Note: the PDK is modified. The flow below ran on ASAP7 with modified .lib files, in which the cells' delays, pin capacitances and power were randomly rescaled. The results are therefore not those of the original ASAP7. The other PDK files (.lef, .gds, wire RC) are unchanged.

===== src/rtl/mem_copy_engine_if.sv =====
// Bundled ports for the copy engine: a control-side request/status interface
// and the engine's driver-side view of the memory's read and write ports.

interface mem_copy_ctrl_if #(
  parameter int AW = 7,
  parameter int LW = 7
);
  logic          start;
  logic [AW-1:0] src_addr;
  logic [AW-1:0] dst_addr;
  logic [LW-1:0] len;
  logic          busy;
  logic          done;
  logic          err;

  modport master (
    output start, src_addr, dst_addr, len,
    input  busy, done, err
  );

  modport slave (
    input  start, src_addr, dst_addr, len,
    output busy, done, err
  );
endinterface

interface mem_copy_mem_if #(
  parameter int AW    = 7,
  parameter int WIDTH = 8
);
  logic             rd_en;
  logic [AW-1:0]    rd_addr;
  logic [WIDTH-1:0] rd_data;
  logic             wr_en;
  logic [AW-1:0]    wr_addr;
  logic [WIDTH-1:0] wr_data;

  modport master (
    output rd_en, rd_addr, wr_en, wr_addr, wr_data,
    input  rd_data
  );

  modport slave (
    input  rd_en, rd_addr, wr_en, wr_addr, wr_data,
    output rd_data
  );
endinterface


===== src/rtl/mem_copy_engine.sv =====
// memmove-style copy engine driving a one-cycle-latency memory: one read and
// one trailing write per cycle, direction chosen so overlapping ranges survive.

module mem_copy_engine #(
  parameter int DEPTH = 100,
  parameter int WIDTH = 8,
  parameter int AW    = $clog2(DEPTH),
  parameter int LW    = $clog2(DEPTH + 1)
) (
  input  logic            clk,
  input  logic            rst,
  mem_copy_ctrl_if.slave  ctrl_if,
  mem_copy_mem_if.master  mem_if
);

  localparam int EW = LW + 1;

  typedef enum logic [1:0] {
    S_IDLE,
    S_RUN,
    S_DRAIN,
    S_FIN
  } state_t;

  state_t        r_state;
  logic          r_desc;
  logic [AW-1:0] r_dst_ptr;
  logic [LW-1:0] r_remaining;

  logic          r_busy;
  logic          r_done;
  logic          r_err;
  logic          r_rd_en;
  logic [AW-1:0] r_rd_addr;
  logic          r_wr_en;
  logic [AW-1:0] r_wr_addr;

  // End addresses are one past the last word, widened so they cannot wrap.
  logic [EW-1:0] w_src_end;
  logic [EW-1:0] w_dst_end;
  logic          w_out_of_range;
  logic          w_len_zero;
  logic          w_desc;
  logic [AW-1:0] w_src_first;
  logic [AW-1:0] w_dst_first;

  assign w_src_end      = EW'(ctrl_if.src_addr) + EW'(ctrl_if.len);
  assign w_dst_end      = EW'(ctrl_if.dst_addr) + EW'(ctrl_if.len);
  assign w_out_of_range = (w_src_end > EW'(DEPTH)) || (w_dst_end > EW'(DEPTH));
  assign w_len_zero     = (ctrl_if.len == '0);

  // Copying upward into an overlapping range must start from the top end.
  assign w_desc      = (ctrl_if.dst_addr > ctrl_if.src_addr);
  assign w_src_first = w_desc ? AW'(w_src_end - EW'(1)) : ctrl_if.src_addr;
  assign w_dst_first = w_desc ? AW'(w_dst_end - EW'(1)) : ctrl_if.dst_addr;

  // NOTE: every register below is assigned with <= so all updates in this
  // block see pre-edge values, which is what keeps the write one step behind
  // the read.
  always_ff @(posedge clk or posedge rst) begin
    if (rst) begin
      r_state     <= S_IDLE;
      r_desc      <= 1'b0;
      r_dst_ptr   <= '0;
      r_remaining <= '0;
      r_busy      <= 1'b0;
      r_done      <= 1'b0;
      r_err       <= 1'b0;
      r_rd_en     <= 1'b0;
      r_rd_addr   <= '0;
      r_wr_en     <= 1'b0;
      r_wr_addr   <= '0;
    end else begin
      case (r_state)
        S_IDLE: begin
          if (ctrl_if.start) begin
            if (w_len_zero) begin
              r_done  <= 1'b1;
              r_err   <= 1'b0;
              r_state <= S_FIN;
            end else if (w_out_of_range) begin
              r_done  <= 1'b1;
              r_err   <= 1'b1;
              r_state <= S_FIN;
            end else begin
              r_desc      <= w_desc;
              r_rd_addr   <= w_src_first;
              r_dst_ptr   <= w_dst_first;
              r_remaining <= ctrl_if.len - LW'(1);
              r_rd_en     <= 1'b1;
              r_busy      <= 1'b1;
              r_state     <= S_RUN;
            end
          end
        end

        S_RUN: begin
          // The word read last cycle arrives now; write it where it belongs.
          r_wr_en   <= 1'b1;
          r_wr_addr <= r_dst_ptr;
          if (r_remaining != '0) begin
            r_rd_addr   <= r_desc ? r_rd_addr - AW'(1) : r_rd_addr + AW'(1);
            r_dst_ptr   <= r_desc ? r_dst_ptr - AW'(1) : r_dst_ptr + AW'(1);
            r_remaining <= r_remaining - LW'(1);
          end else begin
            // Pointers hold on the last word so a descent to 0 never wraps.
            r_rd_en <= 1'b0;
            r_state <= S_DRAIN;
          end
        end

        S_DRAIN: begin
          r_wr_en <= 1'b0;
          r_busy  <= 1'b0;
          r_done  <= 1'b1;
          r_err   <= 1'b0;
          r_state <= S_FIN;
        end

        S_FIN: begin
          r_done  <= 1'b0;
          r_err   <= 1'b0;
          r_state <= S_IDLE;
        end

        default: begin
          r_state <= S_IDLE;
        end
      endcase
    end
  end

  assign ctrl_if.busy = r_busy;
  assign ctrl_if.done = r_done;
  assign ctrl_if.err  = r_err;

  assign mem_if.rd_en   = r_rd_en;
  assign mem_if.rd_addr = r_rd_addr;
  assign mem_if.wr_en   = r_wr_en;
  assign mem_if.wr_addr = r_wr_addr;
  assign mem_if.wr_data = mem_if.rd_data;

endmodule


===== src/flat_wrapper.sv =====
// flat-port wrapper written by rule: the top's interface ports become plain ports
module mem_copy_engine_flat 
#(
  parameter int DEPTH = 100,
  parameter int WIDTH = 8,
  parameter int AW    = $clog2(DEPTH),
  parameter int LW    = $clog2(DEPTH + 1)
)
  (clk, rst, ctrl_if_start, ctrl_if_src_addr, ctrl_if_dst_addr, ctrl_if_len, ctrl_if_busy, ctrl_if_done, ctrl_if_err, mem_if_rd_en, mem_if_rd_addr, mem_if_wr_en, mem_if_wr_addr, mem_if_wr_data, mem_if_rd_data);
  mem_copy_ctrl_if #(.AW(AW), .LW(LW)) ctrl_if_i ();
  mem_copy_mem_if #(.AW(AW), .WIDTH(WIDTH)) mem_if_i ();
  input  logic clk;
  input  logic rst;
  input wire logic [$bits(ctrl_if_i.start)-1:0] ctrl_if_start;
  input wire logic [$bits(ctrl_if_i.src_addr)-1:0] ctrl_if_src_addr;
  input wire logic [$bits(ctrl_if_i.dst_addr)-1:0] ctrl_if_dst_addr;
  input wire logic [$bits(ctrl_if_i.len)-1:0] ctrl_if_len;
  output wire logic [$bits(ctrl_if_i.busy)-1:0] ctrl_if_busy;
  output wire logic [$bits(ctrl_if_i.done)-1:0] ctrl_if_done;
  output wire logic [$bits(ctrl_if_i.err)-1:0] ctrl_if_err;
  output wire logic [$bits(mem_if_i.rd_en)-1:0] mem_if_rd_en;
  output wire logic [$bits(mem_if_i.rd_addr)-1:0] mem_if_rd_addr;
  output wire logic [$bits(mem_if_i.wr_en)-1:0] mem_if_wr_en;
  output wire logic [$bits(mem_if_i.wr_addr)-1:0] mem_if_wr_addr;
  output wire logic [$bits(mem_if_i.wr_data)-1:0] mem_if_wr_data;
  input wire logic [$bits(mem_if_i.rd_data)-1:0] mem_if_rd_data;
  assign ctrl_if_i.start = ctrl_if_start;
  assign ctrl_if_i.src_addr = ctrl_if_src_addr;
  assign ctrl_if_i.dst_addr = ctrl_if_dst_addr;
  assign ctrl_if_i.len = ctrl_if_len;
  assign ctrl_if_busy = ctrl_if_i.busy;
  assign ctrl_if_done = ctrl_if_i.done;
  assign ctrl_if_err = ctrl_if_i.err;
  assign mem_if_rd_en = mem_if_i.rd_en;
  assign mem_if_rd_addr = mem_if_i.rd_addr;
  assign mem_if_wr_en = mem_if_i.wr_en;
  assign mem_if_wr_addr = mem_if_i.wr_addr;
  assign mem_if_wr_data = mem_if_i.wr_data;
  assign mem_if_i.rd_data = mem_if_rd_data;
  mem_copy_engine #(.DEPTH(DEPTH), .WIDTH(WIDTH), .AW(AW), .LW(LW)) u_core (.clk(clk), .rst(rst), .ctrl_if(ctrl_if_i), .mem_if(mem_if_i));
endmodule

===== config.mk =====
export PLATFORM = asap7
export DESIGN_NAME = mem_copy_engine_flat
export DESIGN_NICKNAME = d
export VERILOG_FILES = /design/src/rtl/mem_copy_engine_if.sv /design/src/rtl/mem_copy_engine.sv /design/src/flat_wrapper.sv
export SDC_FILE = /design/constraint.sdc
export NUM_CORES = 1
export LEC_CHECK = 0
export ABC_AREA = 1
export BUFFER_PORTS_ARGS = -buffer_cell BUFx3_ASAP7_75t_R
export CAP_MARGIN = 20
export CORE_ASPECT_RATIO = 0.75
export CORE_MARGIN = 1
export CORE_UTILIZATION = 60
export CORNER = TC
export CTS_CLUSTER_SIZE = 28
export DETAILED_ROUTE_END_ITERATION = 10
export PLACE_DENSITY_LB_ADDON = 0.05
export SYNTH_ARGS = -nofsm -noshare
export SYNTH_HDL_FRONTEND = slang
export SYNTH_SLANG_ARGS = --single-unit
export TC_NLDM_LIB_FILES = /design/modified/asap7sc7p5t_AO_RVT_TT_nldm_211120.lib /design/modified/asap7sc7p5t_INVBUF_RVT_TT_nldm_220122.lib /design/modified/asap7sc7p5t_OA_RVT_TT_nldm_211120.lib /design/modified/asap7sc7p5t_SIMPLE_RVT_TT_nldm_211120.lib /design/modified/asap7sc7p5t_SEQ_RVT_TT_nldm_220123.lib

===== constraint.sdc =====
# times in ps, capacitances in fF
create_clock -name clk -period 770 [get_ports clk]
set_input_delay 154 -clock clk [delete_from_list [all_inputs] [get_ports clk]]
set_output_delay 154 -clock clk [all_outputs]
set_load 0.5 [all_outputs]

===== asap7_excerpts/config.mk =====
# From asap7/config.mk (excerpt)
# A value set with ?= is a default, which the design's own settings replace.
export DONT_USE_CELLS          = *x1p*_ASAP7* *xp*_ASAP7*
export DONT_USE_CELLS          += SDF* ICG*
export IO_PLACER_H             ?= M4
export IO_PLACER_V             ?= M5
export MIN_ROUTING_LAYER       ?= M2
export MIN_CLK_ROUTING_LAYER   ?= M4
export MAX_ROUTING_LAYER       ?= M7

===== asap7_excerpts/tech.lef =====
# From asap7/lef/asap7_tech_1x_201209.lef (excerpt)
LAYER M1
  TYPE ROUTING ;
  DIRECTION VERTICAL ;
  PITCH 0.036 ;
  WIDTH 0.018 ;
END M1
LAYER M2
  TYPE ROUTING ;
  DIRECTION HORIZONTAL ;
  WIDTH 0.018 ;
  PITCH 0.045 0.036 ;
END M2
LAYER M3
  TYPE ROUTING ;
  DIRECTION VERTICAL ;
  PITCH 0.036 ;
  WIDTH 0.018 ;
END M3
LAYER M4
  TYPE ROUTING ;
  DIRECTION HORIZONTAL ;
  PITCH 0.048 ;
  WIDTH 0.024 ;
END M4
LAYER M5
  TYPE ROUTING ;
  DIRECTION VERTICAL ;
  PITCH 0.048 ;
  WIDTH 0.024 ;
END M5
LAYER M6
  TYPE ROUTING ;
  DIRECTION HORIZONTAL ;
  PITCH 0.064 ;
  WIDTH 0.032 ;
END M6
LAYER M7
  TYPE ROUTING ;
  DIRECTION VERTICAL ;
  PITCH 0.064 ;
  WIDTH 0.032 ;
  TYPE ROUTING ;
  DIRECTION VERTICAL ;
END M7
# From asap7/lef/asap7sc7p5t_28_R_1x_220121a.lef (excerpt)
SITE asap7sc7p5t
  CLASS CORE ;
  SIZE 0.054 BY 0.270 ;
END asap7sc7p5t

===== asap7_excerpts/setRC.tcl =====
# From asap7/setRC.tcl (excerpt)
# kohm/um and fF/um, for estimates until the routed wires are extracted.
set_layer_rc -layer M2 -resistance 4.62311E-02 -capacitance 1.84542E-01
set_layer_rc -layer M3 -resistance 3.63251E-02 -capacitance 1.53955E-01
set_layer_rc -layer M4 -resistance 2.03083E-02 -capacitance 1.89434E-01
set_layer_rc -layer M5 -resistance 1.93005E-02 -capacitance 1.71593E-01
set_layer_rc -layer M6 -resistance 1.18619E-02 -capacitance 1.76146E-01
set_layer_rc -layer M7 -resistance 1.25311E-02 -capacitance 1.47030E-01
set_wire_rc -signal -resistance 3.23151E-02 -capacitance 1.73323E-01
set_wire_rc -clock -resistance 5.13971E-02 -capacitance 1.44549E-01

===== asap7_excerpts/modified/cells.lib =====
/* modified .lib (not the original values) */
/* Excerpt of the modified library that the flow read. Cells: for some kinds of gate, the type with
   the most total area after synthesis of run 1. Some cells of the worst setup path after synthesis
   of run 1 are included. Some of that path's arcs have their delay table, with only the index
   points near the path's slews and loads. Of an arc's conditions, only those that set its delay on
   the path are kept. The other tables are samples, cut to their first index points. Units and
   nominal conditions, the same in each file, are given once. Other cells, attributes and tables are
   omitted. */
/* /design/modified/asap7sc7p5t_AO_RVT_TT_nldm_211120.lib (modified) */
library (asap7sc7p5t_AO_RVT_TT_nldm_211120) {
  delay_model : table_lookup;
  capacitive_load_unit (1,ff);
  leakage_power_unit : "1pW";
  time_unit : "1ps";
  voltage_unit : "1V";
  input_threshold_pct_fall : 50;
  input_threshold_pct_rise : 50;
  nom_voltage : 0.7;
  output_threshold_pct_fall : 50;
  output_threshold_pct_rise : 50;
  slew_lower_threshold_pct_fall : 10;
  slew_lower_threshold_pct_rise : 10;
  slew_upper_threshold_pct_fall : 90;
  slew_upper_threshold_pct_rise : 90;
  lu_table_template (delay_template_7x7_x1) {
    variable_1 : input_net_transition;
    variable_2 : total_output_net_capacitance;
  }
  cell (AO21x1_ASAP7_75t_R) {
    area : 0.08748;
    leakage_power () {
      value : 186.853;
    }
    pin (Y) {
      direction : output;
      function : "(A1 * A2) + (B)";
      max_capacitance : 46.08;
    }
    pin (A1) {
      direction : input;
      capacitance : 0.550465;
    }
    pin (A2) {
      direction : input;
      capacitance : 0.56432;
    }
    pin (B) {
      direction : input;
      capacitance : 0.56503;
    }
  }
  cell (AOI21x1_ASAP7_75t_R) {
    area : 0.11664;
    pin (Y) {
      direction : output;
      function : "(!A1 * !B) + (!A2 * !B)";
      max_capacitance : 23.04;
      timing () {
        related_pin : "A2";
        timing_sense : negative_unate;
        timing_type : combinational;
        cell_rise (delay_template_7x7_x1) {
          index_1 ("20, 40");
          index_2 ("2.88, 5.76, 11.52");
          values ( \
            "29.6624, 44.1931, 73.1505", \
            "36.1904, 51.117, 80.0952" \
          );
        }
      }
    }
    pin (A1) {
      direction : input;
      capacitance : 1.10139;
    }
    pin (A2) {
      direction : input;
      capacitance : 0.953656;
    }
    pin (B) {
      direction : input;
      capacitance : 1.12303;
    }
  }
}
/* /design/modified/asap7sc7p5t_INVBUF_RVT_TT_nldm_220122.lib (modified) */
library (asap7sc7p5t_INVBUF_RVT_TT_nldm_211120) {
  lu_table_template (delay_template_7x7_x1) {
    variable_1 : input_net_transition;
    variable_2 : total_output_net_capacitance;
  }
  cell (BUFx2_ASAP7_75t_R) {
    area : 0.0729;
    leakage_power () {
      value : 136.426;
    }
    pin (Y) {
      direction : output;
      function : "A";
      max_capacitance : 92.16;
    }
    pin (A) {
      direction : input;
      capacitance : 0.507565;
    }
  }
  cell (BUFx6f_ASAP7_75t_R) {
    area : 0.1458;
    pin (Y) {
      direction : output;
      function : "A";
      max_capacitance : 184.32;
      timing () {
        related_pin : "A";
        timing_sense : positive_unate;
        timing_type : combinational;
        cell_rise (delay_template_7x7_x1) {
          index_1 ("40, 80");
          index_2 ("5.76, 11.52");
          values ( \
            "44.8647, 51.939", \
            "56.2718, 63.4692" \
          );
        }
      }
    }
    pin (A) {
      direction : input;
      capacitance : 1.14273;
    }
  }
  cell (INVx1_ASAP7_75t_R) {
    area : 0.04374;
    leakage_power () {
      value : 38.8807;
    }
    pin (Y) {
      direction : output;
      function : "!A";
      max_capacitance : 46.08;
      timing () {
        related_pin : "A";
        timing_sense : negative_unate;
        timing_type : combinational;
        cell_rise (delay_template_7x7_x1) {
          index_1 ("20, 40");
          index_2 ("2.88, 5.76, 11.52");
          values ( \
            "41.9059, 64.2659, 108.983", \
            "55.9075, 79.1246, 123.776" \
          );
        }
      }
    }
    pin (A) {
      direction : input;
      capacitance : 0.712917;
    }
  }
}
/* /design/modified/asap7sc7p5t_OA_RVT_TT_nldm_211120.lib (modified) */
library (asap7sc7p5t_OA_RVT_TT_nldm_211120) {
  lu_table_template (delay_template_7x7_x1) {
    variable_1 : input_net_transition;
    variable_2 : total_output_net_capacitance;
  }
  power_lut_template (power_template_7x7_x1) {
    variable_1 : input_transition_time;
    variable_2 : total_output_net_capacitance;
  }
  cell (OAI21x1_ASAP7_75t_R) {
    area : 0.11664;
    leakage_power () {
      value : 113.469;
    }
    pin (Y) {
      direction : output;
      function : "(!A1 * !A2) + (!B)";
      max_capacitance : 46.08;
      timing () {
        related_pin : "B";
        timing_sense : negative_unate;
        timing_type : combinational;
        when : "(!A1 * A2)";
        cell_rise (delay_template_7x7_x1) {
          index_1 ("5, 10, 20, 40, 80");
          index_2 ("0.72, 1.44, 2.88");
          values ( \
            "6.70741, 8.41507, 11.8079", \
            "8.66688, 10.5169, 13.841", \
            "11.4689, 13.9952, 18.1127", \
            "15.2563, 18.8555, 24.5265", \
            "20.4061, 25.4089, 33.2523" \
          );
        }
      }
      internal_power () {
        related_pin : "B";
        when : "(!A1 * A2)";
        rise_power (power_template_7x7_x1) {
          index_1 ("5, 10, 20");
          index_2 ("0.72, 1.44, 2.88");
          values ( \
            "0.187009, 0.189017, 0.192245", \
            "0.181562, 0.185199, 0.186522", \
            "0.179194, 0.180258, 0.184451" \
          );
        }
      }
    }
    pin (A1) {
      direction : input;
      capacitance : 0.978912;
    }
    pin (A2) {
      direction : input;
      capacitance : 0.838197;
    }
    pin (B) {
      direction : input;
      capacitance : 1.10061;
    }
  }
}
/* /design/modified/asap7sc7p5t_SIMPLE_RVT_TT_nldm_211120.lib (modified) */
library (asap7sc7p5t_SIMPLE_RVT_TT_nldm_211120) {
  lu_table_template (delay_template_7x7_x1) {
    variable_1 : input_net_transition;
    variable_2 : total_output_net_capacitance;
  }
  power_lut_template (power_template_7x7_x1) {
    variable_1 : input_transition_time;
    variable_2 : total_output_net_capacitance;
  }
  cell (AND3x1_ASAP7_75t_R) {
    area : 0.08748;
    leakage_power () {
      value : 131.996;
    }
    pin (Y) {
      direction : output;
      function : "(A * B * C)";
      max_capacitance : 46.08;
      timing () {
        related_pin : "A";
        timing_sense : positive_unate;
        timing_type : combinational;
        cell_rise (delay_template_7x7_x1) {
          index_1 ("5, 10");
          index_2 ("0.72, 1.44");
          values ( \
            "43.8064, 51.3712", \
            "46.398, 54.0574" \
          );
        }
      }
    }
    pin (A) {
      direction : input;
      capacitance : 0.690013;
    }
    pin (B) {
      direction : input;
      capacitance : 0.647028;
    }
    pin (C) {
      direction : input;
      capacitance : 0.646179;
    }
  }
  cell (FAx1_ASAP7_75t_R) {
    area : 0.20412;
    leakage_power () {
      value : 199.458;
    }
    pin (CON) {
      direction : output;
      function : "(!A * !B) + (!A * !CI) + (!B * !CI)";
      max_capacitance : 46.08;
    }
    pin (SN) {
      direction : output;
      function : "(A * B * !CI) + (A * !B * CI) + (!A * B * CI) + (!A * !B * !CI)";
      max_capacitance : 46.08;
      timing () {
        related_pin : "CON";
        timing_sense : negative_unate;
        timing_type : combinational_rise;
        when : "(!A * !B * CI)";
        cell_rise (delay_template_7x7_x1) {
          index_1 ("20, 40, 80, 160");
          index_2 ("0.72, 1.44, 2.88");
          values ( \
            "22.4342, 28.4032, 40.001", \
            "29.5385, 37.1299, 49.6057", \
            "38.9981, 49.6492, 66.3185", \
            "51.7908, 65.9682, 88.7186" \
          );
        }
      }
    }
    pin (A) {
      direction : input;
      capacitance : 1.79042;
    }
    pin (B) {
      direction : input;
      capacitance : 1.95678;
    }
    pin (CI) {
      direction : input;
      capacitance : 1.46457;
    }
  }
  cell (NAND2x1_ASAP7_75t_R) {
    area : 0.08748;
    leakage_power () {
      value : 83.9367;
    }
    pin (Y) {
      direction : output;
      function : "(!A) + (!B)";
      max_capacitance : 46.08;
      timing () {
        related_pin : "A";
        timing_sense : negative_unate;
        timing_type : combinational;
        cell_fall (delay_template_7x7_x1) {
          index_1 ("40, 80, 160");
          index_2 ("0.72, 1.44, 2.88");
          values ( \
            "15.4702, 19.0816, 25.1633", \
            "19.0537, 24.0001, 31.7833", \
            "22.3399, 29.3524, 40.2715" \
          );
        }
      }
    }
    pin (A) {
      direction : input;
      capacitance : 0.940674;
    }
    pin (B) {
      direction : input;
      capacitance : 0.940814;
    }
  }
  cell (NOR2x1_ASAP7_75t_R) {
    area : 0.08748;
    leakage_power () {
      value : 70.574;
    }
    pin (Y) {
      direction : output;
      function : "(!A * !B)";
      max_capacitance : 46.08;
    }
    pin (A) {
      direction : input;
      capacitance : 1.15156;
    }
    pin (B) {
      direction : input;
      capacitance : 1.16976;
    }
  }
  cell (NOR2x2_ASAP7_75t_R) {
    area : 0.1458;
    pin (Y) {
      direction : output;
      function : "(!A * !B)";
      max_capacitance : 92.16;
      timing () {
        related_pin : "A";
        timing_sense : negative_unate;
        timing_type : combinational;
        cell_fall (delay_template_7x7_x1) {
          index_1 ("40, 80");
          index_2 ("1.44, 2.88");
          values ( \
            "20.7609, 25.1968", \
            "27.9266, 33.6526" \
          );
        }
      }
    }
    pin (A) {
      direction : input;
      capacitance : 2.22041;
    }
    pin (B) {
      direction : input;
      capacitance : 2.35845;
    }
  }
  cell (OR3x1_ASAP7_75t_R) {
    area : 0.08748;
    leakage_power () {
      value : 84.9564;
    }
    pin (Y) {
      direction : output;
      function : "(A) + (B) + (C)";
      max_capacitance : 46.08;
      timing () {
        related_pin : "A";
        timing_sense : positive_unate;
        timing_type : combinational;
        cell_rise (delay_template_7x7_x1) {
          index_1 ("5, 10, 20");
          index_2 ("0.72, 1.44");
          values ( \
            "27.6738, 34.0392", \
            "31.1592, 37.5126", \
            "37.1392, 43.508" \
          );
        }
      }
    }
    pin (A) {
      direction : input;
      capacitance : 0.538273;
    }
    pin (B) {
      direction : input;
      capacitance : 0.503286;
    }
    pin (C) {
      direction : input;
      capacitance : 0.503547;
    }
  }
  cell (TIEHIx1_ASAP7_75t_R) {
    area : 0.04374;
    leakage_power () {
      value : 0.710235;
    }
    pin (H) {
      direction : output;
      function : "1";
    }
  }
  cell (XOR2x2_ASAP7_75t_R) {
    area : 0.16038;
    leakage_power () {
      value : 217.758;
    }
    pin (Y) {
      direction : output;
      function : "(A * !B) + (!A * B)";
      max_capacitance : 92.16;
      timing () {
        related_pin : "A";
        timing_sense : positive_unate;
        timing_type : combinational;
        when : "!B";
        cell_rise (delay_template_7x7_x1) {
          index_1 ("5, 10, 20");
          index_2 ("1.44, 2.88");
          values ( \
            "25.981, 30.3872", \
            "27.3415, 31.7448", \
            "29.8643, 34.247" \
          );
        }
      }
      internal_power () {
        related_pin : "B";
        when : "!A";
        rise_power (power_template_7x7_x1) {
          index_1 ("5, 10, 20");
          index_2 ("1.44, 2.88");
          values ( \
            "0.204001, 0.210381", \
            "0.201114, 0.207846", \
            "0.198242, 0.204237" \
          );
        }
      }
    }
    pin (A) {
      direction : input;
      capacitance : 1.18788;
    }
    pin (B) {
      direction : input;
      capacitance : 1.25392;
    }
  }
}
/* /design/modified/asap7sc7p5t_SEQ_RVT_TT_nldm_220123.lib (modified) */
library (asap7sc7p5t_SEQ_RVT_TT_nldm_220123) {
  lu_table_template (delay_template_7x7) {
    variable_1 : input_net_transition;
    variable_2 : total_output_net_capacitance;
  }
  power_lut_template (passive_power_template_7x1) {
    variable_1 : input_transition_time;
  }
  cell (DFFASRHQNx1_ASAP7_75t_R) {
    area : 0.37908;
    leakage_power () {
      value : 317.411;
    }
    pin (QN) {
      direction : output;
      function : "IQN";
      max_capacitance : 46.08;
      timing () {
        related_pin : "CLK";
        timing_sense : non_unate;
        timing_type : rising_edge;
        cell_rise (delay_template_7x7) {
          index_1 ("5, 10");
          index_2 ("0.72, 1.44, 2.88");
          values ( \
            "103.085, 113.51, 130.653", \
            "106.552, 116.973, 134.128" \
          );
        }
      }
    }
    pin (CLK) {
      direction : input;
      capacitance : 0.490673;
      internal_power () {
        when : "(!D * !RESETN * !SETN * !QN)";
        rise_power (passive_power_template_7x1) {
          index_1 ("5, 10");
          values ( \
            "0.242983, 0.240338" \
          );
        }
      }
    }
    pin (D) {
      direction : input;
      capacitance : 0.59538;
    }
    pin (RESETN) {
      direction : input;
      capacitance : 0.784177;
    }
    pin (SETN) {
      direction : input;
      capacitance : 1.14422;
    }
    ff (IQN,IQNN) {
      clear : "!SETN";
      clocked_on : "CLK";
      next_state : "!D";
      preset : "!RESETN";
    }
  }
}

(results with the modified .lib)
# ---- Word level (Yosys, flattened, before mapping)
# Cells that the tools add are included.
dict set report totals {
  in_bits 32
  wordCells 90
  regBits 36
  out_inout_bits 27
}
dict set report classes {
  mux 38
  n_lt_le_gt_ge 3
  n_bitwise 2
  n_reduce_logical 17
  n_eq_ne 9
  addsub 10
}
# cell n
set op_table {}
lappend op_table {{$mux W7} 16}
lappend op_table {{$pmux W7 S2} 3}
lappend op_table {{$sub A7 B1 Y7 const B} 6}
lappend op_table {{$add A7 B7 Y8} 2}
lappend op_table {{$gt A8 B7 Y1 const B} 2}
lappend op_table {{$add A7 B1 Y7 const B} 2}
lappend op_table {{$reduce_and A5 Y1} 2}
lappend op_table {{$mux W1} 9}
lappend op_table {{$mux W2} 4}
lappend op_table {{$ne A2 B2 Y1 const B} 4}
lappend op_table {{$pmux W1 S2} 4}
lappend op_table {{$pmux W2 S4} 1}
lappend op_table {{$reduce_and A4 Y1} 2}
lappend op_table {{$reduce_bool A2 Y1} 4}
lappend op_table {{$gt A7 B7 Y1} 1}
lappend op_table {{$logic_not A7 Y1} 1}
lappend op_table {{$reduce_bool A7 Y1} 1}
lappend op_table {{$reduce_and A3 Y1} 2}
lappend op_table {{$eq A2 B2 Y1 const B} 2}
lappend op_table {{$ne A3 B1 Y1 const B} 1}
lappend op_table {{$pmux W1 S3} 1}
lappend op_table {{$reduce_bool A3 Y1} 1}
lappend op_table {{$eq A2 B1 Y1 const B} 1}
lappend op_table {{$logic_not A2 Y1} 1}
lappend op_table {{other kinds (5)} 6}

# ---- Depth between registers and ports, before layout
# Gate-level depths: netlist of run 1.
dict set report logic_depth {
  depth_word 7
  ltp_mapped 14
  ltp_nobuf 13
}

# ---- Least setup slack after synthesis of run 1
# Ideal clock, no wire load.
dict set report synth_path {
  kind {in2reg}
  startpoint {in ctrl_if_len[1]}
  endpoint {reg u_core.r_dst_ptr[1]}
  required_time_ps 715.5
  setup_slack_ps 61.6
  stages 14
  path_buffers 2
  arrival_ps 654.0
  setup_ps 54.5
  path_cell_list {BUFx4f INVx1 FAx1 INVx1 NAND2x1 NAND2x1 OAI21x1 OAI21x1 OAI21x1 NOR2x2 AOI21x1 BUFx6f OAI21x1 OAI21x1}
}
dict set report synth_between {
  elab_chain_len 7
  elab_cells_between_ends 15
  classes_between {add/sub: 3; order compare: 2; eq/ne: 2; mux: 5; reduce/logical: 3}
}
# element line_no
set synth_lines {}
lappend synth_lines {{from (decl)} flat_wrapper.sv:17} ;# input wire logic [$bits(ctrl_if_i.len)-1:0] ctrl_if_len;
lappend synth_lines {{$add A7 B7 Y8} mem_copy_engine.sv:48} ;# assign w_dst_end = EW'(ctrl_if.dst_addr) + EW'(ctrl_if.len);
lappend synth_lines {{$sub A7 B1 Y7} mem_copy_engine.sv:55} ;# assign w_dst_first = w_desc ? AW'(w_dst_end - EW'(1)) : ctrl_if.dst_addr;
lappend synth_lines {{$mux W7} mem_copy_engine.sv:55}
lappend synth_lines {{$mux W7} mem_copy_engine.sv:81} ;# end else if (w_out_of_range) begin
lappend synth_lines {{$mux W7} mem_copy_engine.sv:77} ;# if (w_len_zero) begin
lappend synth_lines {{$mux W7} mem_copy_engine.sv:76} ;# if (ctrl_if.start) begin
lappend synth_lines {{$pmux W7 S2} mem_copy_engine.sv:74} ;# case (r_state)
lappend synth_lines {{to (signal assigned)} mem_copy_engine.sv:88} ;# r_dst_ptr <= w_dst_first;
lappend synth_lines {{to (signal assigned)} mem_copy_engine.sv:103} ;# r_dst_ptr <= r_desc ? r_dst_ptr - AW'(1) : r_dst_ptr + AW'(1);
lappend synth_lines {{to (decl)} mem_copy_engine.sv:27} ;# logic [AW-1:0] r_dst_ptr;
# Several ways; a longest one is shown, not always the timed one. The select of a mux whose other input is x is not followed.
# A chain may end at the register's enable or synchronous reset.

# ---- Final worst setup path of run 1
dict set report layout_path {
  startpoint {reg u_core.r_state[0]}
  endpoint {reg u_core.r_remaining[6]}
}
dict set report layout_between {
  elab_chain_len 3
  elab_cells_between_ends 9
  classes_between {eq/ne: 5; mux: 1; reduce/logical: 3}
}
# element line_no
set layout_lines {}
lappend layout_lines {{from (decl)} mem_copy_engine.sv:25} ;# state_t r_state;
lappend layout_lines {{from (signal assigned)} mem_copy_engine.sv:62} ;# r_state <= S_IDLE;
lappend layout_lines {{from (signal assigned)} mem_copy_engine.sv:80} ;# r_state <= S_FIN;
lappend layout_lines {{from (signal assigned)} mem_copy_engine.sv:84} ;# r_state <= S_FIN;
lappend layout_lines {{$eq A2 B1 Y1 or $logic_not A2 Y1 (tied branches)} mem_copy_engine.sv:74}
lappend layout_lines {{$ne A2 B1 Y1 (no source line) (tied with other cells)} --}
lappend layout_lines {{$reduce_and A5 Y1 (no source line)} --}
lappend layout_lines {{to (signal assigned)} mem_copy_engine.sv:89} ;# r_remaining <= ctrl_if.len - LW'(1);
lappend layout_lines {{to (signal assigned)} mem_copy_engine.sv:104} ;# r_remaining <= r_remaining - LW'(1);
lappend layout_lines {{to (decl)} mem_copy_engine.sv:28} ;# logic [LW-1:0] r_remaining;
# Several ways; a longest one is shown, not always the timed one.

# ---- Cells and area after synthesis of run 1, for the excerpt's cell types
# cell n area_um2
set synth_cell_usage {}
lappend synth_cell_usage {DFFASRHQNx1 36 13.647}
lappend synth_cell_usage {OAI21x1 87 10.148}
lappend synth_cell_usage {XOR2x2 35 5.613}
lappend synth_cell_usage {NAND2x1 58 5.074}
lappend synth_cell_usage {NOR2x1 51 4.461}
lappend synth_cell_usage {INVx1 72 3.149}
lappend synth_cell_usage {AO21x1 31 2.712}
lappend synth_cell_usage {AOI21x1 15 1.750}
lappend synth_cell_usage {BUFx2 22 1.604}
lappend synth_cell_usage {BUFx6f 7 1.021}
lappend synth_cell_usage {FAx1 4 0.816}
lappend synth_cell_usage {AND3x1 7 0.612}
lappend synth_cell_usage {OR3x1 4 0.350}
lappend synth_cell_usage {NOR2x2 1 0.146}
lappend synth_cell_usage {TIEHIx1 1 0.044}
lappend synth_cell_usage {{types not in the excerpt (22)} 81 10.133}
lappend synth_cell_usage {total 512 61.280}

# ---- Slew, load and delay along the worst setup path after synthesis of run 1
# Ideal clock, no wire load.
dict set report synth_path_start {
  kind {in2reg}
  input_arrival_ps 154.0
}
# cell arc edges in_slew_ps output_load_fF arc_delay_ps t_out_ps
set synth_arcs {}
lappend synth_arcs {BUFx4f A->Y fall->fall 0.0 7.28 33.4 187.4}
lappend synth_arcs {INVx1 A->Y fall->rise 27.7 4.12 57.1 244.5}
lappend synth_arcs {FAx1 A->CON rise->fall 81.2 1.96 52.0 296.5}
lappend synth_arcs {FAx1 CON->SN fall->rise 64.3 0.71 35.2 331.7}
lappend synth_arcs {INVx1 A->Y rise->fall 61.2 2.15 49.5 381.2}
lappend synth_arcs {NAND2x1 A->Y fall->rise 55.6 3.30 45.2 426.4}
lappend synth_arcs {NAND2x1 A->Y rise->fall 52.5 1.10 18.7 445.1}
lappend synth_arcs {OAI21x1 B->Y fall->rise 18.6 1.95 14.9 460.0}
lappend synth_arcs {OAI21x1 A2->Y rise->fall 33.1 0.84 15.4 475.4}
lappend synth_arcs {OAI21x1 A2->Y fall->rise 19.5 3.66 29.3 504.8}
lappend synth_arcs {NOR2x2 A->Y rise->fall 45.0 2.73 25.8 530.5}
lappend synth_arcs {AOI21x1 A2->Y fall->rise 26.2 4.35 39.2 569.7}
lappend synth_arcs {BUFx6f A->Y rise->rise 64.3 8.38 55.1 624.7}
lappend synth_arcs {OAI21x1 A2->Y rise->fall 29.9 1.10 15.9 640.7}
lappend synth_arcs {OAI21x1 B->Y fall->rise 32.5 0.60 13.3 654.0}
dict set report synth_path_end {
  arrival_ps 654.0
  required_time_ps 715.5
  setup_slack_ps 61.6
}

(results with the modified .lib)
==> flow_results.org, run 1 <==
** Status
- Outcome :: complete, no violations

** Finish
- Top library cells by usage in the layout, fill and taps aside :: OAI21x1 (87), INVx1 (70), NAND2x1 (58)
- Number of nets in the layout :: around 600
- From synthesis to final layout, the design area changed by 8.66%.
- 0 antenna diodes ended up in the layout.
- Final core area utilization :: 0.664
- Most frequent standard cell in the layout excluding fill and tap cells :: OAI21x1
- Share of layout cells above drive strength 1 :: 0.267

** Synthesis
- Synthesized flop and latch total :: 36
- For this run, the register share of the synthesized area comes to 0.223.
- For this run, the number of Yosys warnings is 1.
- Post-synthesis instance total :: between 500 and 600
- Library cell with the largest summed area after synthesis :: DFFASRHQNx1
- In the post-synthesis netlist, the biggest area contributors are DFFASRHQNx1 (22%), OAI21x1 (17%), XOR2x2 (9.2%), NAND2x1 (8.3%), NOR2x1 (7.3%).
- Synthesis instantiated 37 different standard cells from the library.
- Post-synthesis cell area :: 61.3 um^2
- Area share of the leading cell type in the synthesized netlist :: 0.223
- Post-synth top flop :: DFFASRHQNx1
- For this run, asynchronously set or reset flops after synthesis account for 1.00.
- Mapped Avg Cell Area :: 0.120 um^2

** Flow run
- Reported max-cap violation count :: 0

** STA
- On the final layout, the worst clock skew is approximately 7 ps.
- Subtracting the final worst setup slack from the clock period gives 624 ps.
- In the post-route analysis, the smallest setup slack over all paths is roughly 150 ps.
- Setup repair after global routing missed its margin :: false
- The max-slew violation count is 0.
- For this run, the top clock speed supported by timing is 1.60 GHz.
- Setup total negative slack on the finished layout was measured at 0 ps.
- At the pin with the least slew margin, the transition time is ~240 ps.
- Worst rel slew slack :: 0.242
- Fin. Hold Viols :: 0
- Setup violations remaining at the end of the flow were counted as 0.
- Share of the clock period used by the worst path after layout :: 0.811

** Route
- After detailed routing, the total wire length is around 1.2 mm.
- In the routed design, unresolved DRC markers number 0.
- Routed vias :: between 4,000 and 5,000
- Ratio of routed vias to standard cells :: between 6 and 7
- For this run, the detailed router's first-pass iteration total came to 3.
- DRT antenna net count :: 0
- After detailed routing, the average wire length per cell comes to ~1.8 um.
- Number of design-rule violations left by the first detailed-router iteration :: between 40 and 50

** Worst setup path
- CP max-delay cell :: DFFASRHQNx1
- For this run, the slowest stage of the critical path takes between 150 and 200 ps.
- STA classifies the critical path endpoint as a register.
- Data on the critical path arrives at its endpoint at between 600 and 700 ps.
- Critical Path Source Type :: register
- Of all nets on the critical path, the largest fanout is 18.
- Kind of critical path :: reg -> reg
- The critical path goes through INVx2 > NAND2x1 > NOR2x1 > AO21x1 > AND2x2 > NAND2x1 > NOR2x1 > NAND2x1 > NOR2x1 > XNOR2x2 > OAI21x1.
- The number of buffers and inverters on the critical path is 1.
- Data on the critical path is required at its endpoint by 834 ps.
- Delay-heaviest family, CP :: simple AND/OR/NAND/NOR gates

** Floorplanning
- Full die area :: ~150 um^2
- Starting density of the core :: 0.611
- The total area inside the core boundary comes to around 100 um^2.
- For this design the top-level I/O count stands at just under 60.
- The initialized floorplan defines 32 standard-cell rows.
- Die boundary height :: ~11 um
- Overall die width :: 13.7 um

** Clock tree
- Number of clock buffers inserted by TritonCTS :: 5
- In this run the deepest clock path goes through 2 buffers.
- Total clock sinks :: 36
- After clock tree synthesis, the clock-pin slew on the worst setup and hold paths is slightly above 40 ps.
- Post-CTS timing repair inserted 0 buffers for setup.
- In this run the number of H-tree levels came out at 2.
- Buffers inserted to repair hold after CTS numbered 0.
- The later pin in the worst-skew pair is clocked with a latency of around 98 ps.
- Post_cts resized :: 0
- TritonCTS built the clock tree.
- CTS placed an instance of BUFx4 at the clock tree root.

** Worst hold path
- Classification of the worst-slack hold path :: in -> async

** GRT
- Global routing usage summed across all routing layers :: 0.104
- Global-route track usage on M2 :: 0.259
- The via count of the first global-routing pass is 3,955.
- Sum of overflow across all layers after global routing :: 0
- M4 routing resource usage after global routing :: 0.0247
- Layer with the highest usage after global routing :: M2
- First-pass GRT wire length :: ~1.9 mm
- For this run, global-route usage on M3 was measured as 0.201.
- Entering global routing, the biggest net connects 37 pins.

** Placement
- Timing analysis after detailed placement gives a worst setup slack of about 45 ps.
- Detailed placement finished with a half-perimeter wire length of 967 um.
- IO Port Bufs :: 42
- Routability Congestion :: 0.573

** Power and ir drop
- The analysis attributes to cell leakage a power of between 40 and 50 nW.
- VDD IR max :: about 1700 uV
- For this design the ratio of total power to cell area is 7700 mW/mm^2.
## state kept, by name, summed over array words and instances, names as in the netlist
| register | count |
|---|---|
| u_core.ctrl_if.busy | 1 |
| u_core.mem_if.rd_en | 1 |
| u_core.ctrl_if.done | 1 |
| u_core.r_desc | 1 |
| u_core.r_state | 2 |
| u_core.mem_if.rd_addr | 7 |
| u_core.r_remaining | 7 |
| u_core.mem_if.wr_addr | 7 |
| u_core.ctrl_if.err | 1 |
| u_core.r_dst_ptr | 7 |
| u_core.mem_if.wr_en | 1 |
## path summary, 6_finish.rpt
check	startpoint	end	slack, ps	cells after the start
worst max-delay path	u_core.r_state[0]	u_core.r_remaining[6]	146	11
worst min-delay path	rst	u_core.mem_if.wr_addr[0]	90	3
worst max register to register	u_core.r_state[0]	u_core.r_remaining[6]	146	11
worst min register to register	u_core.r_dst_ptr[0]	u_core.mem_if.wr_addr[0]	127	2
max in group asynchronous	rst	u_core.r_state[1]	620	3
min in group clk	ctrl_if_start	u_core.r_desc	94	4
## report_power, final
| group | switching (mW) | leakage [nW] | internal, mW |
|---|---|---|---|
| clock | 0.0202 | 0.811 | 0.00940 |
| sequential | 0.0220 | 6.76 | 0.0858 |
| combinational | 0.231 | 36.1 | 0.144 |
| total | 0.273 | 43.6 | 0.240 |
## synth_stat cells, drive strengths merged (3+ instances only)
master,instances
XOR2,38
MAJ,3
DFFASRHQN,36
AO22,3
AND2,4
NOR2,52
BUF,40
OR3,4
AOI21,15
INV,77
AOI22,6
OAI21,87
NAND2,61
AO21,31
XNOR2,11
OAI22,3
OA21,21
FA,4
AND3,7
## area by class of cell
type	count	area, um^2
multi-input combinational	358	40.0
fill	593	33.7
sequential	36	13.6
timing repair buffer	57	5.22
inverter	77	3.53
tap	64	1.87
tie	36	1.57
clock buffer	7	0.656
clock inverter	1	0.0875
## metal layers
layer,wire (um),vias to the layer above
M1,-,1690
M2,455,2362
M3,553,255
M4,133,35
M5,27,0
M6,0,0
M7,0,-
## stage by stage
stage / hold WS [ps] / cell area (um^2) / power [mW] / cells
finish: 90.0 / 66.6 / 0.512 / 636
global placement: 131 / 65.7 / 0.479 / 627
CTS: 90.4 / 66.6 / 0.513 / 636
detailed placement: 131 / 65.8 / 0.484 / 628
global route: 91.0 / 66.6 / 0.537 / 636
floorplan: 125 / 62.8 / 0.434 / 547
## kinds of logic (layout without fill, tap and decap cells)
logic type,count (synthesis),in the layout,synth area share
xor gates and xnor gates,49,49,0.129
buffers and inverters,117,142,0.124
adders and majority gates,7,7,0.0197
AOI/OAI and AO/OA,168,168,0.305
and+or+nand+nor,134,134,0.199
DFF,36,36,0.223
other,1,36,0.000714
## tightest hold or removal path: cells and delay by family
family / cells / cell delay, ps
buf+inv: 3 / 128
Note: power is estimated with default switching activity, not from simulation.
==> run 2, diff against run 1 <==
--- a/config.mk
+++ b/config.mk
@@ -5,12 +5,12 @@
 export SDC_FILE = /design/constraint.sdc
 export NUM_CORES = 1
 export LEC_CHECK = 0
-export ABC_AREA = 1
+export ABC_AREA = 0
 export BUFFER_PORTS_ARGS = -buffer_cell BUFx3_ASAP7_75t_R
 export CAP_MARGIN = 20
 export CORE_ASPECT_RATIO = 0.75
 export CORE_MARGIN = 1
-export CORE_UTILIZATION = 60
+export CORE_UTILIZATION = 54
 export CORNER = TC
 export CTS_CLUSTER_SIZE = 28
 export DETAILED_ROUTE_END_ITERATION = 10
==> constraint.sdc (replaced) <==
# times in ps, capacitances in fF
create_clock -name clk -period 540 [get_ports clk]
set_input_delay 108 -clock clk [delete_from_list [all_inputs] [get_ports clk]]
set_output_delay 108 -clock clk [all_outputs]
set_load 0.5 [all_outputs]
(results with the modified .lib)
==> run 2 against run 1 <==
The run now ends with negative setup slack unresolved. Routed wire length up 28%. First-iteration DRC count grew to 3.2 times the previous value. Synthesized area fell by 3.8%. Highest routed layer unchanged.
==> flow_results.org, run 2 <==
** Floorplanning
- The die height came to 11.1 um (was 10.8 um).
- The floorplan die width is 14.1 um (was 13.7 um).
- The area of the die was 155 um^2 (was 147 um^2).
- Ports :: 59 (unchanged)
- Starting density of the core :: 0.552 (was 0.611)
- Core area :: 107 um^2 (was 100 um^2)
- Row count :: 33 (was 32)

** STA
- Worst rel slew slack :: 0.232 (was 0.242)
- Final slew viol count :: 0 (unchanged)
- The accumulated negative setup slack was -319 ps (was 0 ps).
- The clock period minus worst slack is 595 ps (was 624 ps).
- The part of the cycle the worst path needs is 1.10 (was 0.811).
- Fin. Hold Viols :: 0 (unchanged)
- Worst Hold Slack :: 30.4 ps (was 90.0 ps)
- Slew at the pin closest to its max-slew limit :: 246 ps (was 242 ps)
- Worst Setup Slack, final :: -55.3 ps (was 146 ps)
- Setup repair after global routing missed its margin: true (was false).
- The largest clock skew in the final design was 5.37 ps (was 6.94 ps).
- Max frequency :: 1.68 GHz (was 1.60 GHz)
- Final setup viols :: 21 (was 0)

** Clock tree
- Clock buffer depth :: 2 (unchanged)
- Number of clock buffers inserted by TritonCTS :: 5 (unchanged)
- Total clock sinks :: 36 (unchanged)
- Number of H-tree levels :: 2 (unchanged)
- The count of hold-fix buffers inserted at cts was 0 (unchanged).
- The CTS tree is built (unchanged).
- The clock slew at the register clock pins of the worst setup and hold paths is 37 ps (was 40 ps).
- Cell at the root of the clock tree :: BUFx4 (unchanged)
- The later-pin clock latency in the skew report is 97 ps (was 98 ps).

** Route
- Number of design-rule violations left by the first detailed-router iteration :: 146 (was 45)
- The final routed DRC violation total is 0 (unchanged).
- DRT antenna net count :: 0 (unchanged)
- The number of search-and-repair iterations in the first detailed-routing pass came to 4 (was 3).
- Routed vias :: 5,352 (was 4,342)
- DRT Wirelength :: 1.50 mm (was 1.17 mm)
- Ratio of routed vias to standard cells :: 7.21 (was 6.83)
- Routed length per instance :: 2.02 um (was 1.84 um)

** Power and ir drop
- The fraction of power spent switching nets was 0.466 (was 0.532).
- The power density over cell area was 9160 mW/mm^2 (was 7700 mW/mm^2).
- Share of power burned in registers :: 0.212 (was 0.210)
- Cell Int Power :: 0.386 mW (was 0.240 mW)
- VDD IR max :: 3220 uV (was 1650 uV)
- Clock share of power :: 0.058 (about the same)
- Static Leak :: 67.1 nW (was 43.6 nW)
- Overall power :: 0.723 mW (was 0.512 mW)
- The total net switching power came to 0.337 mW (was 0.273 mW).
- The combinational fraction of design power came to 0.730 (was 0.732).

** Worst setup path
- Delay contributed by the slowest stage of the critical path :: 147 ps (was 154 ps)
- Critical Path Source Type :: register (unchanged)
- Maximum fanout encountered on the critical timing path :: 6 (was 18)
- The terminus of the critical flop-to-flop path is u_core.r_dst_ptr[6] (was u_core.r_remaining[6]).
- CP Capture Type :: register (unchanged)
- Launch point of the worst reg-to-reg path :: u_core.r_desc (was u_core.r_state[0])
- Worst-path cell chain :: INVx2 > AND4x1 > AND3x1 > AOI21x1 > OR3x1 > AND2x2 > AO221x1 > OA21x2 (was INVx2 > NAND2x1 > NOR2x1 > AO21x1 > AND2x2 > NAND2x1 > NOR2x1 > NAND2x1 > NOR2x1 > XNOR2x2 > OAI21x1)
- CP Data Required Time :: 637 ps (was 834 ps)
- Data arrival time of the critical path :: 692 ps (was 689 ps)
- The number of cells traversed by the worst register-to-register path came to 8 (was 11).
- CP max-delay cell :: DFFASRHQNx1 (unchanged)
- Setup slack of the worst register-to-register path :: -55 ps (was 146 ps)
- The critical path start-end classification was reg -> reg (unchanged).

** Placement
- The number of buffers inserted by port buffering was 42 (unchanged).
- The global placer's final weighted congestion came to 0.590 (was 0.573).
- Final HPWL from detailed placement :: 1.18 mm (was 967 um)
- Post-place instance area :: 74.5 um^2 (was 65.8 um^2)
- The pre-CTS worst setup slack is -125 ps (was 45.1 ps).
- The number of placed cells counting well taps is 710 (was 628).

** Finish
- Area grow syn2layout :: 33.7% (was 8.66%)
- The proportion of layout cells with a drive suffix above 1 is 0.518 (was 0.267).
- Number of diodes :: 0 (unchanged)
- The final net count came to 712 (was 607).
- Post-Layout Inst Area :: 78.9 um^2 (was 66.6 um^2)
- The final non-filler cell total came to 742 (was 636).
- Final core area utilization :: 0.738 (was 0.664)
- Top library cells by usage in the layout, fill and taps aside :: BUFx3 (167), INVx1 (50), DFFASRHQNx1 (36), TIEHIx1 (36), AO21x1 (32) (was OAI21x1 (87), INVx1 (70), NAND2x1 (58))
- Most frequent standard cell in the layout excluding fill and tap cells :: BUFx3 (was OAI21x1)

** Status
- Violations in the final reports :: negative setup slack
- Outcome: finished with violations (was complete, no violations).

** Worst hold path
- The class of the tightest hold or removal check was in -> async (unchanged).

** Synthesis
- Dominant combinational cell family by area after synthesis :: compound AO/OA/AOI/OAI gates (unchanged)
- The compound-cell area share of the yosys netlist came to 0.309 (was 0.305).
- The cell type with the highest aggregate area in the netlist was DFFASRHQNx1 (unchanged).
- Number of warnings issued by yosys :: 1 (unchanged)
- The post-synthesis sequential element count came to 36 (unchanged).
- The post-synth design cell area came to 59.0 um^2 (was 61.3 um^2).
- Area share of xor/xnor cells in the synthesized design :: 0.0897 (was 0.129)
- Post-synth top flop :: DFFASRHQNx1 (unchanged)
- The portion of the post-synthesis area used by sequential elements came to 0.231 (was 0.223).
- Adder-cell share of the synthesized area :: 0.0227 (was 0.0197)
- Number of distinct library cell variants in the gate-level netlist after synthesis :: 40 (was 37)
- Post-synthesis instance total :: 483 (was 512)
- The share of synthesized flip-flops with an asynchronous set or reset came to 1.00 (unchanged).
- Top cells by instance count after synthesis :: INVx1 (57), DFFASRHQNx1 (36), AO21x1 (32), BUFx2 (30) (was OAI21x1 (87), INVx1 (72), NAND2x1 (58), NOR2x1 (51), DFFASRHQNx1 (36))
- The proportion of netlist area held by the largest area contributor was 0.231 (was 0.223).
- Top area cells in the synthesized netlist: DFFASRHQNx1 (23%), XNOR2x2 (6.8%), AO21x1 (4.7%), OA211x2 (4.4%), INVx1 (4.2%) (was DFFASRHQNx1 (22%), OAI21x1 (17%), XOR2x2 (9.2%), NAND2x1 (8.3%), NOR2x1 (7.3%)).
- The mean cell area of the mapped netlist came to 0.122 um^2 (was 0.120 um^2).
- Synthesized-area fraction occupied by and/or/nand/nor cells :: 0.236 (was 0.199)
- Most frequently used cell type in the post-synthesis netlist :: INVx1 (was OAI21x1)

** GRT
- First-pass GRT wire length :: 2.28 mm (was 1.90 mm)
- The via count of the first global-routing pass was 4,670 (was 3,955).
- The pin count of the biggest net entering global routing came to 27 (was 37).
- The total global-route track usage came to 0.115 (was 0.104).
- Sum of overflow across all layers after global routing :: 0 (unchanged)

** Flow run
- The max capacitance violation total was 0 (unchanged).
run 2: cell count changes in the layout (fill, tap and decap cells not counted), moves of 10 or more:
| cell | change |
|---|---|
| OR2x2 | +13 |
| OR3x1 | +20 |
| AO221x1 | +10 |
| INVx1 | -20 |
| XOR2x2 | -27 |
| NAND2x1 | -34 |
| OA211x2 | +20 |
| BUFx3 | +114 |
| OAI21x1 | -73 |
| NOR2x1 | -38 |
| AND3x1 | +19 |
| XNOR2x2 | +14 |
| BUFx6f | +22 |
| AND2x2 | +19 |
run 2: power groups by stage:
stage | registers (mW) | logic (mW) | clock network [mW]
2_1_floorplan | 0.162 | 0.344 | 0
3_3_place_gp | 0.154 | 0.470 | 0
3_5_place_dp | 0.155 | 0.476 | 0
4_1_cts | 0.152 | 0.501 | 0.0420
5_1_grt | 0.155 | 0.550 | 0.0447
6_report | 0.153 | 0.528 | 0.0420
run 2: logic make-up after synthesis:
family / Yosys count
AO/OA/AOI/OAI: 151
XOR/XNOR: 33
adder cells (fa/ha/maj): 8
buffers and inverters: 104
flip-flops: 36
other: 1
AND/OR/NAND/NOR: 150
run 2: cell type report:
class                      instances  area (um^2)
sequential                        36         13.6
timing repair buffer             196         18.9
multi-input combinational        343         39.3
tap                               66         1.92
clock buffer                       7        0.744
tie                               36         1.57
inverter                          58         2.76
fill                             573         27.9
run 2: critical path, delay by kind of cell, from the launching register on:
family,cells,cell delay (ps)
and+or+nand+nor,4,284
DFF,1,147
AOI/OAI and AO/OA,3,87
buffers and inverters,1,75
run 2: worst max-delay path by stage:
| stage | cells past startpoint | to | slack, ps | startpoint |
|---|---|---|---|---|
| 4_1_cts | 8 | u_core.r_dst_ptr[6] | -56 | u_core.r_desc |
| 5_1_grt | 8 | u_core.r_dst_ptr[6] | -71 | u_core.r_desc |
| 2_1_floorplan | 12 | u_core.mem_if.rd_addr[0] | -126 | ctrl_if_len[1] |
| 6_report | 8 | u_core.r_dst_ptr[6] | -55 | u_core.r_desc |
| 3_3_place_gp | 12 | u_core.r_remaining[5] | -112 | ctrl_if_src_addr[1] |
| 3_5_place_dp | 12 | u_core.r_remaining[5] | -125 | ctrl_if_src_addr[1] |
run 2: routing by layer:
| metal | vias up | GRT usage | wire (um) | part of all wire |
|---|---|---|---|---|
| M1 | 2005 | - | - | - |
| M2 | 2930 | 0.300 | 593 | 0.40 |
| M3 | 365 | 0.219 | 704 | 0.47 |
| M4 | 52 | 0.0219 | 170 | 0.11 |
| M5 | 0 | 0.0189 | 32 | 0.021 |
| M6 | 0 | 0 | 0 | 0 |
| M7 | - | 0 | 0 | 0 |
run 2: timing repair:
action	4_1_cts	5_1_grt
endpoints found under the setup margin	21	24
gates cloned	3	1
pin swaps	25	28
setup buffers	9	14
hold endpoints to repair	0	0
resized for setup	14	25
==> run 3, diff against run 2 <==
--- a/config.mk
+++ b/config.mk
@@ -10,8 +10,9 @@
 export CAP_MARGIN = 20
 export CORE_ASPECT_RATIO = 0.75
 export CORE_MARGIN = 1
-export CORE_UTILIZATION = 54
+export CORE_UTILIZATION = 24
 export CORNER = TC
+export CTS_BUF_LIST = BUFx8_ASAP7_75t_R BUFx16f_ASAP7_75t_R
 export CTS_CLUSTER_SIZE = 28
 export DETAILED_ROUTE_END_ITERATION = 10
 export PLACE_DENSITY_LB_ADDON = 0.05
(results with the modified .lib)
==> run 3 against run 2 <==
The run still ends with negative setup slack unresolved. First-iteration DRC count is 36% lower. Die area is 100% higher. Via count is 4.1% lower. Power is 0.62% higher. Clock-buffer cell count is 1 lower. Worst hold slack better by 4.1 ps.
==> flow_results.org, run 3 (same netlist as run 2, synthesis figures left out) <==
** Route
- DRT antenna net count :: 0 (unchanged)
- The number of search-and-repair iterations in the first detailed-routing pass is 4 (unchanged).
- Routed vias :: 5,132 (was 5,352)
- DRT Wirelength :: 1.73 mm (was 1.50 mm)
- The routed length per instance is 2.25 um (was 2.02 um).
- M2 Routed Length :: 857 um (was 593 um)
- Routed length on M3 :: 771 um (was 704 um)
- DRC violations left :: 0 (unchanged)
- The number of violations reported at the end of detailed-routing iteration 0 was 94 (was 146).
- Ratio of routed vias to standard cells :: 6.65 (was 7.21)
- The total M4 wirelength after detailed routing was 72 um (was 170 um).

** Clock tree
- TritonCTS clock tree :: built (unchanged)
- Clock buffer depth :: 2 (unchanged)
- The count of hold-fix buffers inserted at cts was 0 (unchanged).
- Number of H-tree levels :: 2 (unchanged)
- The TritonCTS buffer count was 5 (unchanged).
- Cell at the root of the clock tree :: BUFx8 (was BUFx4)
- Total clock sinks :: 36 (unchanged)
- Clock latency on the worst-skew pair :: 84 ps (was 97 ps)
- Clock transition at the registers of the reported paths :: 27 ps (was 37 ps)

** STA
- Final slew viol count :: 0 (unchanged)
- Worst rel slew slack :: 0.398 (was 0.232)
- Worst clock skew :: 3.78 ps (was 5.37 ps)
- The number of failing setup endpoints in the final timing report is 13 (was 21).
- Max frequency :: 1.72 GHz (was 1.68 GHz)
- The actual transition at the worst max-transition pin is 193 ps (was 246 ps).
- The accumulated negative setup slack is -147 ps (was -319 ps).
- Setup repair after global routing missed its margin: true (unchanged).
- Fin. Hold Viols :: 0 (unchanged)
- Worst Setup Slack, final :: -40.8 ps (was -55.3 ps)
- Share of the clock period used by the worst path after layout :: 1.08 (was 1.10)
- Min cycle time layout :: 581 ps (was 595 ps)

** Power and ir drop
- The largest voltage drop on the vdd net is 1850 uV (was 3220 uV).
- The power density over cell area came to 9060 mW/mm^2 (was 9160 mW/mm^2).
- The static leakage was 67.7 nW (was 67.1 nW).
- Overall power :: 0.727 mW (was 0.723 mW)

** Placement
- IO Port Bufs :: 42 (unchanged)
- Cell count after placement :: 749 (was 710)
- The HPWL reported at the end of detailed placement is 1.42 mm (was 1.18 mm).
- The pre-CTS worst setup slack was -148 ps (was -125 ps).
- Routability Congestion :: 0.553 (was 0.590)
- Post-place instance area :: 76.1 um^2 (was 74.5 um^2)

** Finish
- Top library cells by usage in the layout, fill and taps aside: BUFx3 (160), INVx1 (50), DFFASRHQNx1 (36), TIEHIx1 (36), AO21x1 (32) (was BUFx3 (167), INVx1 (50), DFFASRHQNx1 (36), TIEHIx1 (36), AO21x1 (32)).
- Area grow syn2layout :: 36.1% (was 33.7%)
- The commonest non-fill, non-tap cell in the layout is BUFx3 (unchanged).
- The proportion of layout cells with a drive suffix above 1 came to 0.519 (was 0.518).
- Number of standard cells in the layout, taps in and fillers out :: 772 (was 742)
- Number of diodes :: 0 (unchanged)
- The final net count is 709 (was 712).
- The post-route cell area came to 80.2 um^2 (was 78.9 um^2).

** Floorplanning
- The area of the core region was 239 um^2 (was 107 um^2).
- Row count :: 49 (was 33)
- The die height was 15.6 um (was 11.1 um).
- The number of top-level design ports is 59 (unchanged).
- The starting utilization of the core area is 0.247 (was 0.552).
- The area of the die was 313 um^2 (was 155 um^2).
- Overall die width :: 20.1 um (was 14.1 um)

** Worst setup path
- Data arrival time of the critical path :: 661 ps (was 692 ps)
- The data required time of the critical path came to 620 ps (was 637 ps).
- The category of the worst setup path launch point is a register (unchanged).
- CP Capture Type :: register (unchanged)
- Kind of critical path :: reg -> reg (unchanged)
- The largest fanout of any net on the critical path is 6 (unchanged).

** Status
- Outcome: finished with violations (unchanged).
- Violations in the final reports :: negative setup slack (unchanged)

** Flow run
- The max capacitance violation total is 0 (unchanged).

** GRT
- Via count of the first global-routing pass :: 4,767 (was 4,670)
- Global routing usage summed across all routing layers :: 0.0670 (was 0.115)
- The total overflow reported by the global router is 0 (unchanged).
- The wire length of the first global-routing pass came to 2.63 mm (was 2.28 mm).
- The pin count of the biggest net entering global routing came to 21 (was 27).

** Worst hold path
- Classification of the worst-slack hold path :: in -> async (unchanged)
run 3: final cells by class:
type	instances	area, um^2
clock buffer	6	1.05
clock inverter	2	0.117
fill	1226	158
inverter	58	2.83
multi-input combinational	343	39.2
sequential	36	13.6
tap	98	2.86
tie	36	1.57
timing repair buffer	193	18.9
run 3: worst paths after layout:
path	start	end	slack (ps)	depth (start not counted)
worst min register to register	u_core.mem_if.wr_en	u_core.mem_if.wr_en	114	1
worst min-delay path	rst	u_core.mem_if.wr_en	34	2
worst max register to register	u_core.r_desc	u_core.r_dst_ptr[6]	-41	8
min in group clk	ctrl_if_start	u_core.ctrl_if.busy	66	4
worst max-delay path	u_core.r_desc	u_core.r_dst_ptr[6]	-41	8
max in group asynchronous	rst	u_core.r_dst_ptr[3]	336	3
run 3: repair_timing:
action,CTS,global route
setup endpoints to repair,25,24
resized for setup,27,16
setup buffers,9,6
pin swaps,35,38
gates cloned,1,0
run 3: metrics by stage:
stage | hold slack, ps | util
finish | 34.5 | 0.336
global route | 37.0 | 0.336
CTS | 36.7 | 0.332
detailed placement | 116 | 0.319
global placement | 116 | 0.319
floorplan | 109 | -
run 3: where the power goes:
group | leakage, nW | internal [mW] | switching, mW
Sequential | 7.20 | 0.127 | 0.0255
Combinational | 59.0 | 0.240 | 0.279
Clock | 1.51 | 0.0243 | 0.0314
run 3: layer usage:
layer	share of wire	track usage
M2	0.49	0.178
M3	0.44	0.123
M4	0.042	0.0143
M5	0.020	0.0105
M6	0	0.000200
M7	0	0
run 3: critical path, stage by stage, from the launching register on:
cell	delay (ps)
DFFASRHQNx1	138
INVx2	71
AND4x1	90
AND3x1	63
AOI21x1	22
OR3x1	72
AND2x2	57
AO221x1	40
OA21x2	23
